`config.mk`:
```
export PLATFORM = asap7
export DESIGN_NAME = dice_roller_core
export DESIGN_NICKNAME = d
export VERILOG_FILES = /design/src/rtl/dice_roller_core.sv
export SDC_FILE = /design/constraint.sdc
export NUM_CORES = 1
export LEC_CHECK = 0
export ABC_AREA = 1
export BUFFER_PORTS_ARGS = -buffer_cell BUFx2_ASAP7_75t_R
export CAP_MARGIN = 30
export CORE_MARGIN = 2
export CORE_UTILIZATION = 29
export CORNER = TC
export DETAILED_ROUTE_END_ITERATION = 6
export MAX_ROUTING_LAYER = M5
export SYNTH_ARGS = -nofsm -noshare
export SYNTH_HDL_FRONTEND = slang
export SYNTH_SLANG_ARGS = --single-unit
```
`constraint.sdc`:
```
# times in ps, capacitances in fF
create_clock -name clk -period 700 [get_ports clk]
set_clock_uncertainty 5 [all_clocks]
set_input_delay 105 -clock clk [delete_from_list [all_inputs] [get_ports clk]]
set_output_delay 105 -clock clk [all_outputs]
set_load 1 [all_outputs]
```
`src/rtl/dice_roller_core.sv`:
```
// rtl/dice_roller_core.sv - debounced six-die roller producing a 2-digit BCD result
// Buttons are synchronised and debounced; the held die spins its value, coasts, then freezes.
module dice_roller_core #(
  parameter int DEB_CYCLES  = 64,
  parameter int SPIN_CYCLES = 1024,
  parameter int COUNT_UP    = 0
) (
  input  logic       clk,
  input  logic       rst_n,
  input  logic [5:0] btn,
  output logic [3:0] digit10,
  output logic [3:0] digit1,
  output logic [2:0] die_sel,
  output logic       rolling,
  output logic       result_valid
);

  localparam int CW = (DEB_CYCLES > 1) ? $clog2(DEB_CYCLES) : 1;
  localparam int SW = (SPIN_CYCLES > 0) ? $clog2(SPIN_CYCLES + 1) : 1;
  localparam logic [CW-1:0] DEB_LAST  = CW'(DEB_CYCLES - 1);
  localparam logic [SW-1:0] SPIN_LOAD = SW'(SPIN_CYCLES);

  typedef enum logic [1:0] {S_IDLE, S_ROLL, S_SPIN, S_DONE} state_t;

  // Die size in the same BCD encoding as the display; 100 shows as 00.
  function automatic logic [7:0] n_bcd(input logic [2:0] k);
    case (k)
      3'd0:    n_bcd = 8'h04;
      3'd1:    n_bcd = 8'h06;
      3'd2:    n_bcd = 8'h08;
      3'd3:    n_bcd = 8'h10;
      3'd4:    n_bcd = 8'h20;
      default: n_bcd = 8'h00;
    endcase
  endfunction

  function automatic logic [7:0] step_down(input logic [7:0] v, input logic [7:0] n);
    if (v == 8'h01)
      step_down = n;
    else if (v[3:0] == 4'd0)
      step_down = (v[7:4] == 4'd0) ? 8'h99 : {v[7:4] - 4'd1, 4'd9};
    else
      step_down = {v[7:4], v[3:0] - 4'd1};
  endfunction

  function automatic logic [7:0] step_up(input logic [7:0] v, input logic [7:0] n);
    if (v == n)
      step_up = 8'h01;
    else if (v[3:0] == 4'd9)
      step_up = (v[7:4] == 4'd9) ? 8'h00 : {v[7:4] + 4'd1, 4'd0};
    else
      step_up = {v[7:4], v[3:0] + 4'd1};
  endfunction

  logic [5:0]    sync1_q, sync1_d;
  logic [5:0]    sync2_q, sync2_d;
  logic [5:0]    deb_q, deb_d;
  logic [5:0]    deb_prev_q, deb_prev_d;
  logic [CW-1:0] cnt_q [6];
  logic [CW-1:0] cnt_d [6];
  state_t        state_q, state_d;
  logic [7:0]    value_q, value_d;
  logic [2:0]    sel_q, sel_d;
  logic          rolling_q, rolling_d;
  logic          valid_q, valid_d;
  logic [SW-1:0] spin_q, spin_d;

  logic [5:0]    rise;
  logic [2:0]    pick_idx;
  logic [7:0]    stepped;

  always_comb begin
    sync1_d    = btn;
    sync2_d    = sync1_q;
    deb_prev_d = deb_q;
    deb_d      = deb_q;
    for (int i = 0; i < 6; i++) begin
      cnt_d[i] = '0;
      if (sync2_q[i] != deb_q[i]) begin
        if (cnt_q[i] == DEB_LAST)
          deb_d[i] = sync2_q[i];
        else
          cnt_d[i] = cnt_q[i] + 1'b1;
      end
    end
  end

  // Edge detection is against last cycle's debounced level, so a held button never retriggers.
  always_comb begin
    rise     = deb_q & ~deb_prev_q;
    pick_idx = 3'd0;
    for (int i = 5; i >= 0; i--) begin
      if (rise[i])
        pick_idx = 3'(i);
    end
    stepped = (COUNT_UP != 0) ? step_up(value_q, n_bcd(sel_q))
                              : step_down(value_q, n_bcd(sel_q));
  end

  always_comb begin
    state_d   = state_q;
    value_d   = value_q;
    sel_d     = sel_q;
    rolling_d = rolling_q;
    valid_d   = 1'b0;
    spin_d    = spin_q;
    case (state_q)
      S_IDLE: begin
        if (|rise) begin
          state_d   = S_ROLL;
          sel_d     = pick_idx;
          value_d   = (COUNT_UP != 0) ? 8'h01 : n_bcd(pick_idx);
          rolling_d = 1'b1;
        end
      end
      S_ROLL: begin
        if (deb_q[sel_q]) begin
          value_d = stepped;
        end else if (SPIN_CYCLES == 0) begin
          state_d   = S_DONE;
          rolling_d = 1'b0;
          valid_d   = 1'b1;
        end else begin
          state_d = S_SPIN;
          spin_d  = SPIN_LOAD;
        end
      end
      S_SPIN: begin
        value_d = stepped;
        spin_d  = spin_q - 1'b1;
        if (spin_q == SW'(1)) begin
          state_d   = S_DONE;
          rolling_d = 1'b0;
          valid_d   = 1'b1;
        end
      end
      S_DONE: begin
        state_d = S_IDLE;
      end
      default: begin
        state_d = S_IDLE;
      end
    endcase
  end

  always_ff @(posedge clk) begin
    if (!rst_n) begin
      sync1_q    <= '0;
      sync2_q    <= '0;
      deb_q      <= '0;
      deb_prev_q <= '0;
      for (int i = 0; i < 6; i++)
        cnt_q[i] <= '0;
      state_q    <= S_IDLE;
      value_q    <= 8'h00;
      sel_q      <= 3'd0;
      rolling_q  <= 1'b0;
      valid_q    <= 1'b0;
      spin_q     <= '0;
    end else begin
      sync1_q    <= sync1_d;
      sync2_q    <= sync2_d;
      deb_q      <= deb_d;
      deb_prev_q <= deb_prev_d;
      for (int i = 0; i < 6; i++)
        cnt_q[i] <= cnt_d[i];
      state_q    <= state_d;
      value_q    <= value_d;
      sel_q      <= sel_d;
      rolling_q  <= rolling_d;
      valid_q    <= valid_d;
      spin_q     <= spin_d;
    end
  end

  assign digit10      = value_q[7:4];
  assign digit1       = value_q[3:0];
  assign die_sel      = sel_q;
  assign rolling      = rolling_q;
  assign result_valid = valid_q;

endmodule

```
==> metrics.md, run 1 <==
| Metric | Value |
|---|---|
| Overflow after GRT | `0` |
| PD cells | `4150 nW/um^2` |
| CTS tree | `built` |
| Reg power frac | `0.505` |
| WP data required | `754 ps` |
| Cell count after synthesis | `514` |
| Slack of the worst reg-to-reg path | `356 ps` |
| Worst-skew pair later-pin latency | `66 ps` |
| Max-slew headroom | `0.375` |
| M2 wire length | `436 microns` |
| Peak supply drop | `1.21 mV` |
| M4 wire length | `54 microns` |
| DRT Pass-1 Iters | `4` |
| Gate power share | `0.021` |
| Synth top area share | `0.397` |
| Drt drc | `0` |
| Synth top area cells | `DFFHQNx1 (40%), NAND2x1 (9.0%), NOR2x1 (7.9%)` |
| # Post-CTS Setup Buffers | `0` |
| Final instance area | `69.8 sq um` |
| HPWL Detailed | `760 microns` |
| Distinct cell type count after synthesis | `33` |
| Inserted Clock Buffers | `9` |
| Row cnt | `54` |
| DR vias | `3,924` |
| Hold Path Class | `reg2reg` |
| Synthesized area | `63.2 sq um` |
| Port bufs | `20` |
| CTS HTree Levels | `3` |
| Largest net degree at the start of global routing | `33` |
| Avg WL per Cell | `1.51 microns` |
| WP buf/inv | `2` |
| Worst-path clk slew | `26 ps` |
| Most Frequent Cell on Critical Path | `NAND2x1` |
| Worst path cell trace | `INVx2, NAND2x1, NAND2x1, INVx1, NAND2x1, NOR2x1, OAI21x1, AOI21x1` |
| Largest area contributor in the netlist | `DFFHQNx1` |
| Max stage delay on crit path | `77 ps` |
| Gpl congestion | `0.588` |
| Final Hold Fails | `0` |
| Die W | `18.8 microns` |
| GRT Total Usage | `0.0460` |
| # nets final | `543` |
| Clock network power share | `0.474` |
| Endpoint class of the critical path | `register` |
| Die area | `352 sq um` |
| Final WL | `976 microns` |
| Fraction of the yosys area taken by sequential cells | `0.397` |
| Initial Util | `0.295` |
| Setup TNS | `0 ps` |
| Min Tclk post-route | `344 ps` |
| Share of layout cells above drive strength 1 | `0.215` |
| Reg-to-reg endpoint | `value_q[1]$_SDFFE_PN0P_` |
| Hold Path Origin | `sync1_q[5]$_SDFF_PN0_` |
| Hold Path End | `sync2_q[5]$_SDFF_PN0_` |
| Post-cts resize count | `0` |
| Unrepaired setup endpoints after global routing | `false` |
| Worst Setup Path Type | `reg2reg` |
| CTS max path bufs | `2` |
| Root Driver | `BUFx4` |
| Highest Signal Layer | `M5` |
| Sink Count | `86` |
| Core footprint | `214 sq um` |
| CP Max Fanout | `12` |
| Psw | `0.0554 mW` |
| YS warnings | `1` |
| WL M3 | `452 microns` |
| Design internal power | `0.234 mW` |
| Hold path depth | `1` |
| Vias in the first global route | `3,741` |
| First-pass GRT wire length | `1640 microns` |
| Status | `finished, final reports clean` |
| Worst path arrival time | `398 ps` |
| Setup violators final | `0` |
| Worst r2r path cells | `8` |
| Switching share of power | `0.191` |
| Die height | `18.8 microns` |
| Placed Area | `66.8 sq um` |
| Reg-to-Reg Start | `state_q[0]$_SDFFE_PN0P_` |
| CP startpoint kind | `register` |
| Fmax | `2910 MHz` |
| Synthesized area per cell | `0.123 sq um` |
| Post-synthesis register bit count | `86` |
| Ant. Diodes | `0` |
| Net count after synthesis | `522` |
| I/O pin cnt | `21` |
| Final core occ | `0.326` |
| DRT iter0 DRCs | `63` |
| Vias per inst | `6.06` |
| Cell family with most CP delay | `simple AND/OR/NAND/NOR gates` |
| ANT nets after route | `0` |
| Final cycle utilization of the critical path | `0.492` |
| Slew of the pin with the lowest slew margin | `200 ps` |
| # hold bufs at CTS | `0` |
| Max-cap violation count | `0` |
| Lkg Pwr | `67.0 nW` |
| Slowest cell on crit path | `DFFHQNx1` |
| Max-slew violations | `0` |
| Post-synthesis to final-layout area growth | `10.5%` |
==> metrics by stage <==
| stage | cells | hold slack (ps) | power, mW | setup WS, ps |
|---|---|---|---|---|
| final | 648 | 43.3 | 0.289 | 356 |
| after global routing | 648 | 43.4 | 0.297 | 339 |
| after CTS | 648 | 42.6 | 0.292 | 354 |
| after detailed placement | 632 | 44.2 | 0.159 | 346 |
| after global placement | 632 | 45.5 | 0.159 | 346 |
| after floorplan | 514 | 43.5 | 0.158 | 409 |
==> kinds of logic (layout without fill, tap and decap cells) <==
logic type | after synthesis | after routing | share of synthesized area
compound gates | 109 | 109 | 0.186
flops | 86 | 86 | 0.397
xor+xnor | 3 | 3 | 0.00761
simple gates | 226 | 226 | 0.332
buf+inv | 90 | 116 | 0.0770
==> cell usage after synthesis, drive strengths merged <==
cell type / instances
AND2: 30
AND3: 35
AND4: 2
AND5: 2
AO21: 22
AOI21: 29
AOI22: 3
BUF: 10
DFFHQN: 86
INV: 80
NAND2: 70
NAND3: 3
NOR2: 59
NOR3: 6
OA21: 29
OAI21: 25
OAI22: 1
OR2: 1
OR3: 16
OR4: 2
XNOR2: 1
XOR2: 2
==> cells in the final DEF, fill, tap and decap left out, drive strengths merged <==
| cell type | count |
|---|---|
| BUF | 36 |
| AND3 | 35 |
| OR2 | 1 |
| OR3 | 16 |
| NOR3 | 6 |
| NAND3 | 3 |
| NOR2 | 59 |
| AOI21 | 29 |
| XOR2 | 2 |
| NAND2 | 70 |
| AND5 | 2 |
| OR4 | 2 |
| OAI21 | 25 |
| DFFHQN | 86 |
| AOI22 | 3 |
| OA21 | 29 |
| AO21 | 22 |
| AND2 | 30 |
| AND4 | 2 |
| INV | 80 |
| XNOR2 | 1 |
| OAI22 | 1 |
==> layer usage <==
metal / track usage / up-vias
M1: - / 1684
M6: - / 0
M7: - / -
M2: 0.0802 / 2110
M3: 0.0660 / 110
M5: 0.0160 / 0
M4: 0.0109 / 20
==> sequential cells by signal, summed over array words and instances (netlist names) <==
signal,count
cnt_q,36
deb_prev_d,6
deb_prev_q,6
die_sel,3
result_valid,1
rolling,1
spin_q,11
state_q,2
sync1_q,6
sync2_q,6
value_q,8
==> worst max path at each step <==
stage                                             to               startpoint  depth (start not counted)  slack, ps
final                        value_q[1]$_SDFFE_PN0P_  state_q[0]$_SDFFE_PN0P_                          8        356
after global routing         value_q[1]$_SDFFE_PN0P_  state_q[1]$_SDFFE_PN0P_                          8        339
after CTS                    value_q[1]$_SDFFE_PN0P_  state_q[0]$_SDFFE_PN0P_                          8        354
after detailed placement  deb_prev_d[0]$_SDFFE_PN0P_                    rst_n                          4        346
after global placement    deb_prev_d[0]$_SDFFE_PN0P_                    rst_n                          4        346
after floorplan              value_q[7]$_SDFFE_PN0P_  die_sel[2]$_SDFFE_PN0P_                          8        409
==> power groups by stage <==
stage	Combinational, mW	Sequential, mW	Clock (mW)
6_report	0.00618	0.146	0.137
4_1_cts	0.00628	0.146	0.139
5_1_grt	0.00658	0.146	0.144
3_3_place_gp	0.00624	0.153	0
2_1_floorplan	0.00555	0.152	0
3_5_place_dp	0.00627	0.153	0
==> final cells by class <==
type                       instances  area (sq um)
multi-input combinational        338          33.3
timing repair buffer              20          1.46
clock buffer                      16          2.96
fill                             963           144
inverter                          80          3.91
sequential                        86          25.1
tap                              108          3.15
(Power assumes the default switching activity.)
==> run 2: changes to the inputs <==
ABC_AREA = 0   (was 1)
clock period = 290 ps   (was 700 ps; I/O delays follow)
==> metrics.md, run 2 <==
| Metric | Value |
|---|---|
| DRT Pass-1 Iters | `3 (-1)` |
| Final cycle utilization of the critical path | `0.997 (+0.506)` |
| Synth top area cells | `DFFHQNx1 (45%), AND3x1 (8.0%), AND2x2 (5.7%)` |
| Endpoint class of the critical path | `register` |
| Avg WL per Cell | `1.62 microns (+7.3%)` |
| Placed Area | `61.7 sq um (-7.7%)` |
| Lkg Pwr | `64.4 nW (-3.9%)` |
| Gpl congestion | `0.578 (-1.7%)` |
| Post-synth top cells | `DFFHQNx1 (86), AND3x1 (51), INVx1 (41)` |
| WP data required | `348 ps (-406 ps)` |
| Post-Layout Cell Count | `574 (-11%)` |
| Port bufs | `20 (unchanged)` |
| Die area | `318 sq um (-9.7%)` |
| Drt drc | `0 (unchanged)` |
| Max-slew violations | `0 (unchanged)` |
| Biggest registers after layout | `cnt_q: 36 flops, spin_q: 11 flops, value_q: 8 flops` |
| Final WL | `928 microns (-4.9%)` |
| Commonest cells after routing, fill and taps aside | `DFFHQNx1 (85), AND3x1 (51), INVx1 (41), AND2x2 (36), NAND2x1 (31)` |
| Unrepaired setup endpoints after global routing | `true` |
| Adder-cell share of the synthesized area | `0 (unchanged)` |
| Worst path arrival time | `347 ps (-51 ps)` |
| Worst Setup Path Type | `reg2reg` |
| Slew of the pin with the lowest slew margin | `128 ps (-72.0 ps)` |
| Count leader, synth | `DFFHQNx1` |
| Core footprint | `186 sq um (-13%)` |
| PD cells | `11,400 nW/um^2 (+180%)` |
| Status | `finished, final reports clean` |
| Final core occ | `0.346 (+0.0198)` |
| Fmax | `3460 MHz (+19%)` |
| Share of layout cells above drive strength 1 | `0.371 (+0.156)` |
| Post-synthesis xor/xnor area fraction | `0.0521 (+0.0445)` |
| Initial Util | `0.298 (+0.00314)` |
| Sink Count | `86 (unchanged)` |
| Cell count after synthesis | `411 (-20%)` |
| Max-cap violation count | `0 (unchanged)` |
| Synthesized area | `55.4 sq um (-12%)` |
| CTS max path bufs | `2 (unchanged)` |
| DR vias | `3,595 (-8.4%)` |
| Largest Register | `cnt_q` |
| Vias in the first global route | `3,433 (-8.2%)` |
| CTS tree | `built` |
| WP buf/inv | `1 (-1)` |
| Simple logic cell fraction of the synthesized area | `0.286 (-0.0468)` |
| Die height | `17.8 microns (-5.0%)` |
| Final instance area | `64.3 sq um (-7.9%)` |
| Synth top area share | `0.452 (+0.0555)` |
| Slowest cell on crit path | `DFFHQNx2` |
| Largest net degree at the start of global routing | `39 (+18%)` |
| Post-synthesis to final-layout area growth | `15.9%` |
| Vias per inst | `6.26 (+3.4%)` |
| Setup TNS | `0 ps (unchanged)` |
| Commonest non-fill, non-tap cell in the layout | `DFFHQNx1` |
| DRT iter0 DRCs | `86 (+37%)` |
| Synthesized area per cell | `0.135 sq um (+9.7%)` |
| Max reg flops | `36 (unchanged)` |
| Cell family with most CP delay | `compound AO/OA/AOI/OAI gates` |
| M4 wire length | `62 microns (+15%)` |
| Cells after DPL | `551 (-13%)` |
| Row cnt | `50 (-7.4%)` |
| Net count after synthesis | `419 (-20%)` |
| CTS HTree Levels | `3 (unchanged)` |
| Setup violators final | `0 (unchanged)` |
| First-pass GRT wire length | `1540 microns (-5.9%)` |
| Compound-gate portion of the synthesized area | `0.162 (-0.0244)` |
| HPWL Detailed | `688 microns (-9.4%)` |
| Post-synthesis register bit count | `86 (unchanged)` |
| Fraction of the yosys area taken by sequential cells | `0.452 (+0.0555)` |
| Max-slew headroom | `0.600 (+0.225)` |
| M2 wire length | `416 microns (-4.6%)` |
| WL M3 | `430 microns (-4.9%)` |
| CP Max Fanout | `7 (-5)` |
| Largest family of logic cells by synthesized area | `simple AND/OR/NAND/NOR gates` |
| # nets final | `477 (-12%)` |
| Peak supply drop | `3.75 mV (+210%)` |
| Distinct cell type count after synthesis | `33 (unchanged)` |
| CP startpoint kind | `register` |
| Worst-path clk slew | `27 ps (about the same)` |
| Inserted Clock Buffers | `9 (unchanged)` |
| Synth async-reset ratio | `0 (unchanged)` |
| Overflow after GRT | `0 (unchanged)` |
| Hold Path Class | `in2reg` |
| Min Tclk post-route | `289 ps (-54.9 ps)` |
| Largest area contributor in the netlist | `DFFHQNx1` |
| Ant. Diodes | `0 (unchanged)` |
| Max stage delay on crit path | `75 ps (-2 ps)` |
| I/O pin cnt | `21 (unchanged)` |
| Highest Signal Layer | `M5` |
| Root Driver | `BUFx4` |
| Dominant synthesized flop cell | `DFFHQNx1` |
| Worst path cell trace | `NAND2x1, OA211x2, AO221x2, BUFx3, OA21x2, OR5x1, AND3x2` |
| YS warnings | `1 (unchanged)` |
| GRT Total Usage | `0.0470 (+0.00107)` |
| Die W | `17.8 microns (-5.0%)` |
| ANT nets after route | `0 (unchanged)` |
| Worst-skew pair later-pin latency | `65 ps (about the same)` |
| Hold Slack | `5.27 ps (-38.0 ps)` |
| Final Hold Fails | `0 (unchanged)` |
run 2: cell count changes after synthesis, sizes merged, moves of 12 or more:
cell and delta:
NOR2 -45, INV -39, NAND2 -39, AOI21 -20
OAI21 -18, AND3 +17, OA211 +15, XOR2 +12
run 2: final cells by class:
cell class,count,area (sq um)
fill,869,122
clock inverter,3,0.262
timing repair buffer,57,4.72
tap,100,2.92
clock buffer,13,1.75
multi-input combinational,274,27.7
sequential,86,25.1
inverter,41,1.79
run 2: report_power, final:
part | total, mW | switching (mW) | internal (mW)
registers | 0.378 | 0.0110 | 0.367
logic | 0.115 | 0.0526 | 0.0620
clock network | 0.241 | 0.122 | 0.119
run 2: final timing paths:
kind,start,endpoint,slack [ps],depth (start not counted)
worst max register to register,die_sel[0]$_SDFFE_PN0P_,spin_q[6]$_SDFFE_PN0P_,0.8,7
worst min-delay path,btn[4],sync1_q[4]$_SDFF_PN0_,5,3
worst max-delay path,die_sel[0]$_SDFFE_PN0P_,spin_q[6]$_SDFFE_PN0P_,0.8,7
worst min register to register,sync1_q[5]$_SDFF_PN0_,sync2_q[5]$_SDFF_PN0_,40,1
run 2: timing repair:
item	4_1_cts	5_1_grt
pin swaps	0	2
gates resized for setup	1	1
hold buffers	6	0
setup buffers	0	1
cloned	0	0
endpoints found under the setup margin	4	8
endpoints found under the hold margin	6	0
run 2: kinds of logic (layout without fill, tap and decap cells):
kind of cell | count (synthesis) | count (layout)
buffers and inverters | 51 | 114
xor gates and xnor gates | 18 | 18
AOI/OAI and AO/OA | 79 | 79
and+or+nand+nor | 177 | 177
DFF | 86 | 86
run 2: tightest hold or removal path, stage by stage:
cell	delay, ps
BUFx2	15
BUFx2	17
AND2x2	18
run 2: metal layers:
layer / up-vias / track usage
M7: - / -
M6: 0 / -
M5: 0 / 0.0109
M4: 23 / 0.0146
M3: 119 / 0.0676
M2: 1922 / 0.0834
M1: 1531 / -
run 2: through the flow:
stage / setup slack, ps / power, mW
global route: -5.51 / 0.755
CTS: 0.700 / 0.738
floorplan: 3.08 / 0.480
detailed placement: -2.36 / 0.506
finish: 0.756 / 0.734
global placement: 0.230 / 0.506
==> run 3: changes to the inputs <==
CORE_UTILIZATION = 55   (was 29)
PLACE_DENSITY = 0.78   (was not set)
==> metrics.md, run 3 (same netlist as run 2, synthesis figures left out) <==
| Metric | Value |
|---|---|
| Root Driver | `BUFx2` |
| Largest Register | `cnt_q` |
| Max reg flops | `36 (unchanged)` |
| Final core occ | `0.673 (+0.327)` |
| Failing checks | `setup timing` |
| Initial Util | `0.574 (+0.276)` |
| Max-slew headroom | `0.619 (+0.0192)` |
| Biggest registers after layout | `cnt_q: 36 flops, spin_q: 11 flops, value_q: 8 flops` |
| Setup violators final | `2 (+2)` |
| CTS tree | `built` |
| Fillers | `487 (-44%)` |
| Core footprint | `96.6 sq um (-48%)` |
| Share of layout cells above drive strength 1 | `0.381 (+0.0101)` |
| # nets final | `488 (+2.3%)` |
| CP Max Fanout | `4 (-3)` |
| DR vias | `3,703 (+3.0%)` |
| Hold Path Class | `in2reg` |
| Gr busiest metal | `M2` |
| Gpl congestion | `0.614 (+6.2%)` |
| Inserted Clock Buffers | `9 (unchanged)` |
| Cell family with most CP delay | `compound AO/OA/AOI/OAI gates` |
| Worst-skew pair later-pin latency | `69 ps (+4 ps)` |
| Port bufs | `20 (unchanged)` |
| First-pass GRT wire length | `1470 microns (-4.7%)` |
| Min Tclk post-route | `293 ps (+3.40 ps)` |
| Status | `finished with violations` |
| WP depth | `7 (unchanged)` |
| Lkg Pwr | `66.6 nW (+3.5%)` |
| Slowest cell on crit path | `DFFHQNx1` |
| Setup TNS | `-3.26 ps (-3.26 ps)` |
| DRT Pass-1 Iters | `4 (+1)` |
| PD cells | `11,500 nW/um^2 (+1.1%)` |
| Ant. Diodes | `0 (unchanged)` |
| Commonest cells after routing, fill and taps aside | `DFFHQNx1 (86), AND3x1 (51), INVx1 (41), BUFx2 (41), AND2x2 (35)` |
| HPWL Detailed | `654 microns (-4.9%)` |
| Die area | `197 sq um (-38%)` |
| Unrepaired setup endpoints after global routing | `true` |
| Worst r2r path cells | `7 (unchanged)` |
| Hold path depth | `4 (+1)` |
| Drt drc | `0 (unchanged)` |
| Die height | `14.0 microns (-21%)` |
| M4 Track Usage GR | `0.0208 (+0.00620)` |
| Vias in the first global route | `3,495 (+1.8%)` |
| CTS HTree Levels | `3 (unchanged)` |
| Slew of the pin with the lowest slew margin | `122 ps (-6.14 ps)` |
| Largest net degree at the start of global routing | `39 (unchanged)` |
| Pre-CTS WS | `-1.31 ps (+1.05 ps)` |
| Worst setup margin | `-2.65 ps (-3.40 ps)` |
| WP data required | `353 ps (+6 ps)` |
| Fmax | `3420 MHz (-1.2%)` |
| Overflow after GRT | `0 (unchanged)` |
| Worst-path clk slew | `46 ps (+19 ps)` |
| Max stage delay on crit path | `64 ps (-11 ps)` |
| CP startpoint kind | `register` |
| Die W | `14.0 microns (-21%)` |
| CTS max path bufs | `2 (unchanged)` |
| Worst path cell trace | `AND2x2, OA211x2, AO221x2, BUFx6f, OA21x2, OR5x1, AND3x2` |
| Commonest non-fill, non-tap cell in the layout | `DFFHQNx1` |
| DRT iter0 DRCs | `80 (-7.0%)` |
| Final Hold Fails | `0 (unchanged)` |
| Avg WL per Cell | `1.61 microns (-0.61%)` |
| Sink Count | `86 (unchanged)` |
| Final cycle utilization of the critical path | `1.01 (+0.0117)` |
| Peak supply drop | `4.66 mV (+24%)` |
| ANT nets after route | `0 (unchanged)` |
| WP buf/inv | `1 (unchanged)` |
| M3 Use GR | `0.106 (+0.0382)` |
| Global routing usage on M2 | `0.127 (+0.0433)` |
| I/O pin cnt | `21 (unchanged)` |
| Post-synthesis to final-layout area growth | `17.1%` |
| Worst Setup Path Type | `reg2reg` |
| Endpoint class of the critical path | `register` |
| Worst path arrival time | `356 ps (+9 ps)` |
| Vias per inst | `6.65 (+6.1%)` |
| Row cnt | `36 (-28%)` |
| Final WL | `895 microns (-3.6%)` |
| Max-cap violation count | `0 (unchanged)` |
| Pwr Total | `0.749 mW (+2.1%)` |
| Max-slew violations | `0 (unchanged)` |
| Slack of the worst reg-to-reg path | `-3 ps (-3 ps)` |
| GRT Total Usage | `0.0714 (+0.0244)` |
run 3: cell count changes in the layout (fill, tap and decap cells not counted), sizes merged:
| cell | delta |
|---|---|
| BUF | +10 |
| AO22 | +1 |
| CKINVDC | +1 |
| INV | -1 |
run 3: routing by layer:
metal / routed length [microns] / up-vias
M4: 74 / 14
M6: 0 / 0
M3: 423 / 153
M1: - / 1556
M2: 379 / 1980
M7: 0 / -
M5: 17 / 0
run 3: worst paths after layout:
kind,from,to
max,die_sel[1]$_SDFFE_PN0P_,spin_q[6]$_SDFFE_PN0P_
min,btn[5],sync1_q[5]$_SDFF_PN0_
max reg2reg,die_sel[1]$_SDFFE_PN0P_,spin_q[6]$_SDFFE_PN0P_
min reg2reg,sync1_q[5]$_SDFF_PN0_,sync2_q[5]$_SDFF_PN0_
run 3: worst min-delay path, stage by stage:
cell and delay (ps):
BUFx2 15, BUFx2 17, BUFx2 17, AND2x2 18
run 3: power by group:
group	leakage (nW)	total (mW)	switching [mW]	internal, mW
Combinational	44.8	0.119	0.0541	0.0646
Sequential	18.9	0.376	0.0106	0.366
Clock	2.86	0.254	0.128	0.127
Total	66.6	0.749	0.192	0.557
run 3: layout make-up:
cell class,instances,area [sq um],share of cell area
inverter,41,1.79,0.0276
clock buffer,13,1.85,0.0285
tap,72,2.10,0.0323
sequential,86,25.1,0.386
multi-input combinational,275,27.9,0.430
clock inverter,3,0.510,0.00786
timing repair buffer,67,5.69,0.0875
run 3: through the flow:
step | cells | hold WS [ps] | cell area (sq um)
detailed placement | 522 | 41.4 | 60.9
floorplan | 411 | 40.1 | 55.4
CTS | 551 | 12.4 | 64.2
global placement | 522 | 41.7 | 60.9
global route | 557 | 7.62 | 65.0
finish | 557 | 14.1 | 65.0
run 3: repair_timing:
item	CTS	global route
hold endpoints to repair	6	0
resized for setup	0	3
hold buffers	12	0
pin swaps	2	8
gates cloned	0	1
endpoints found under the setup margin	5	8
setup buffers	1	5
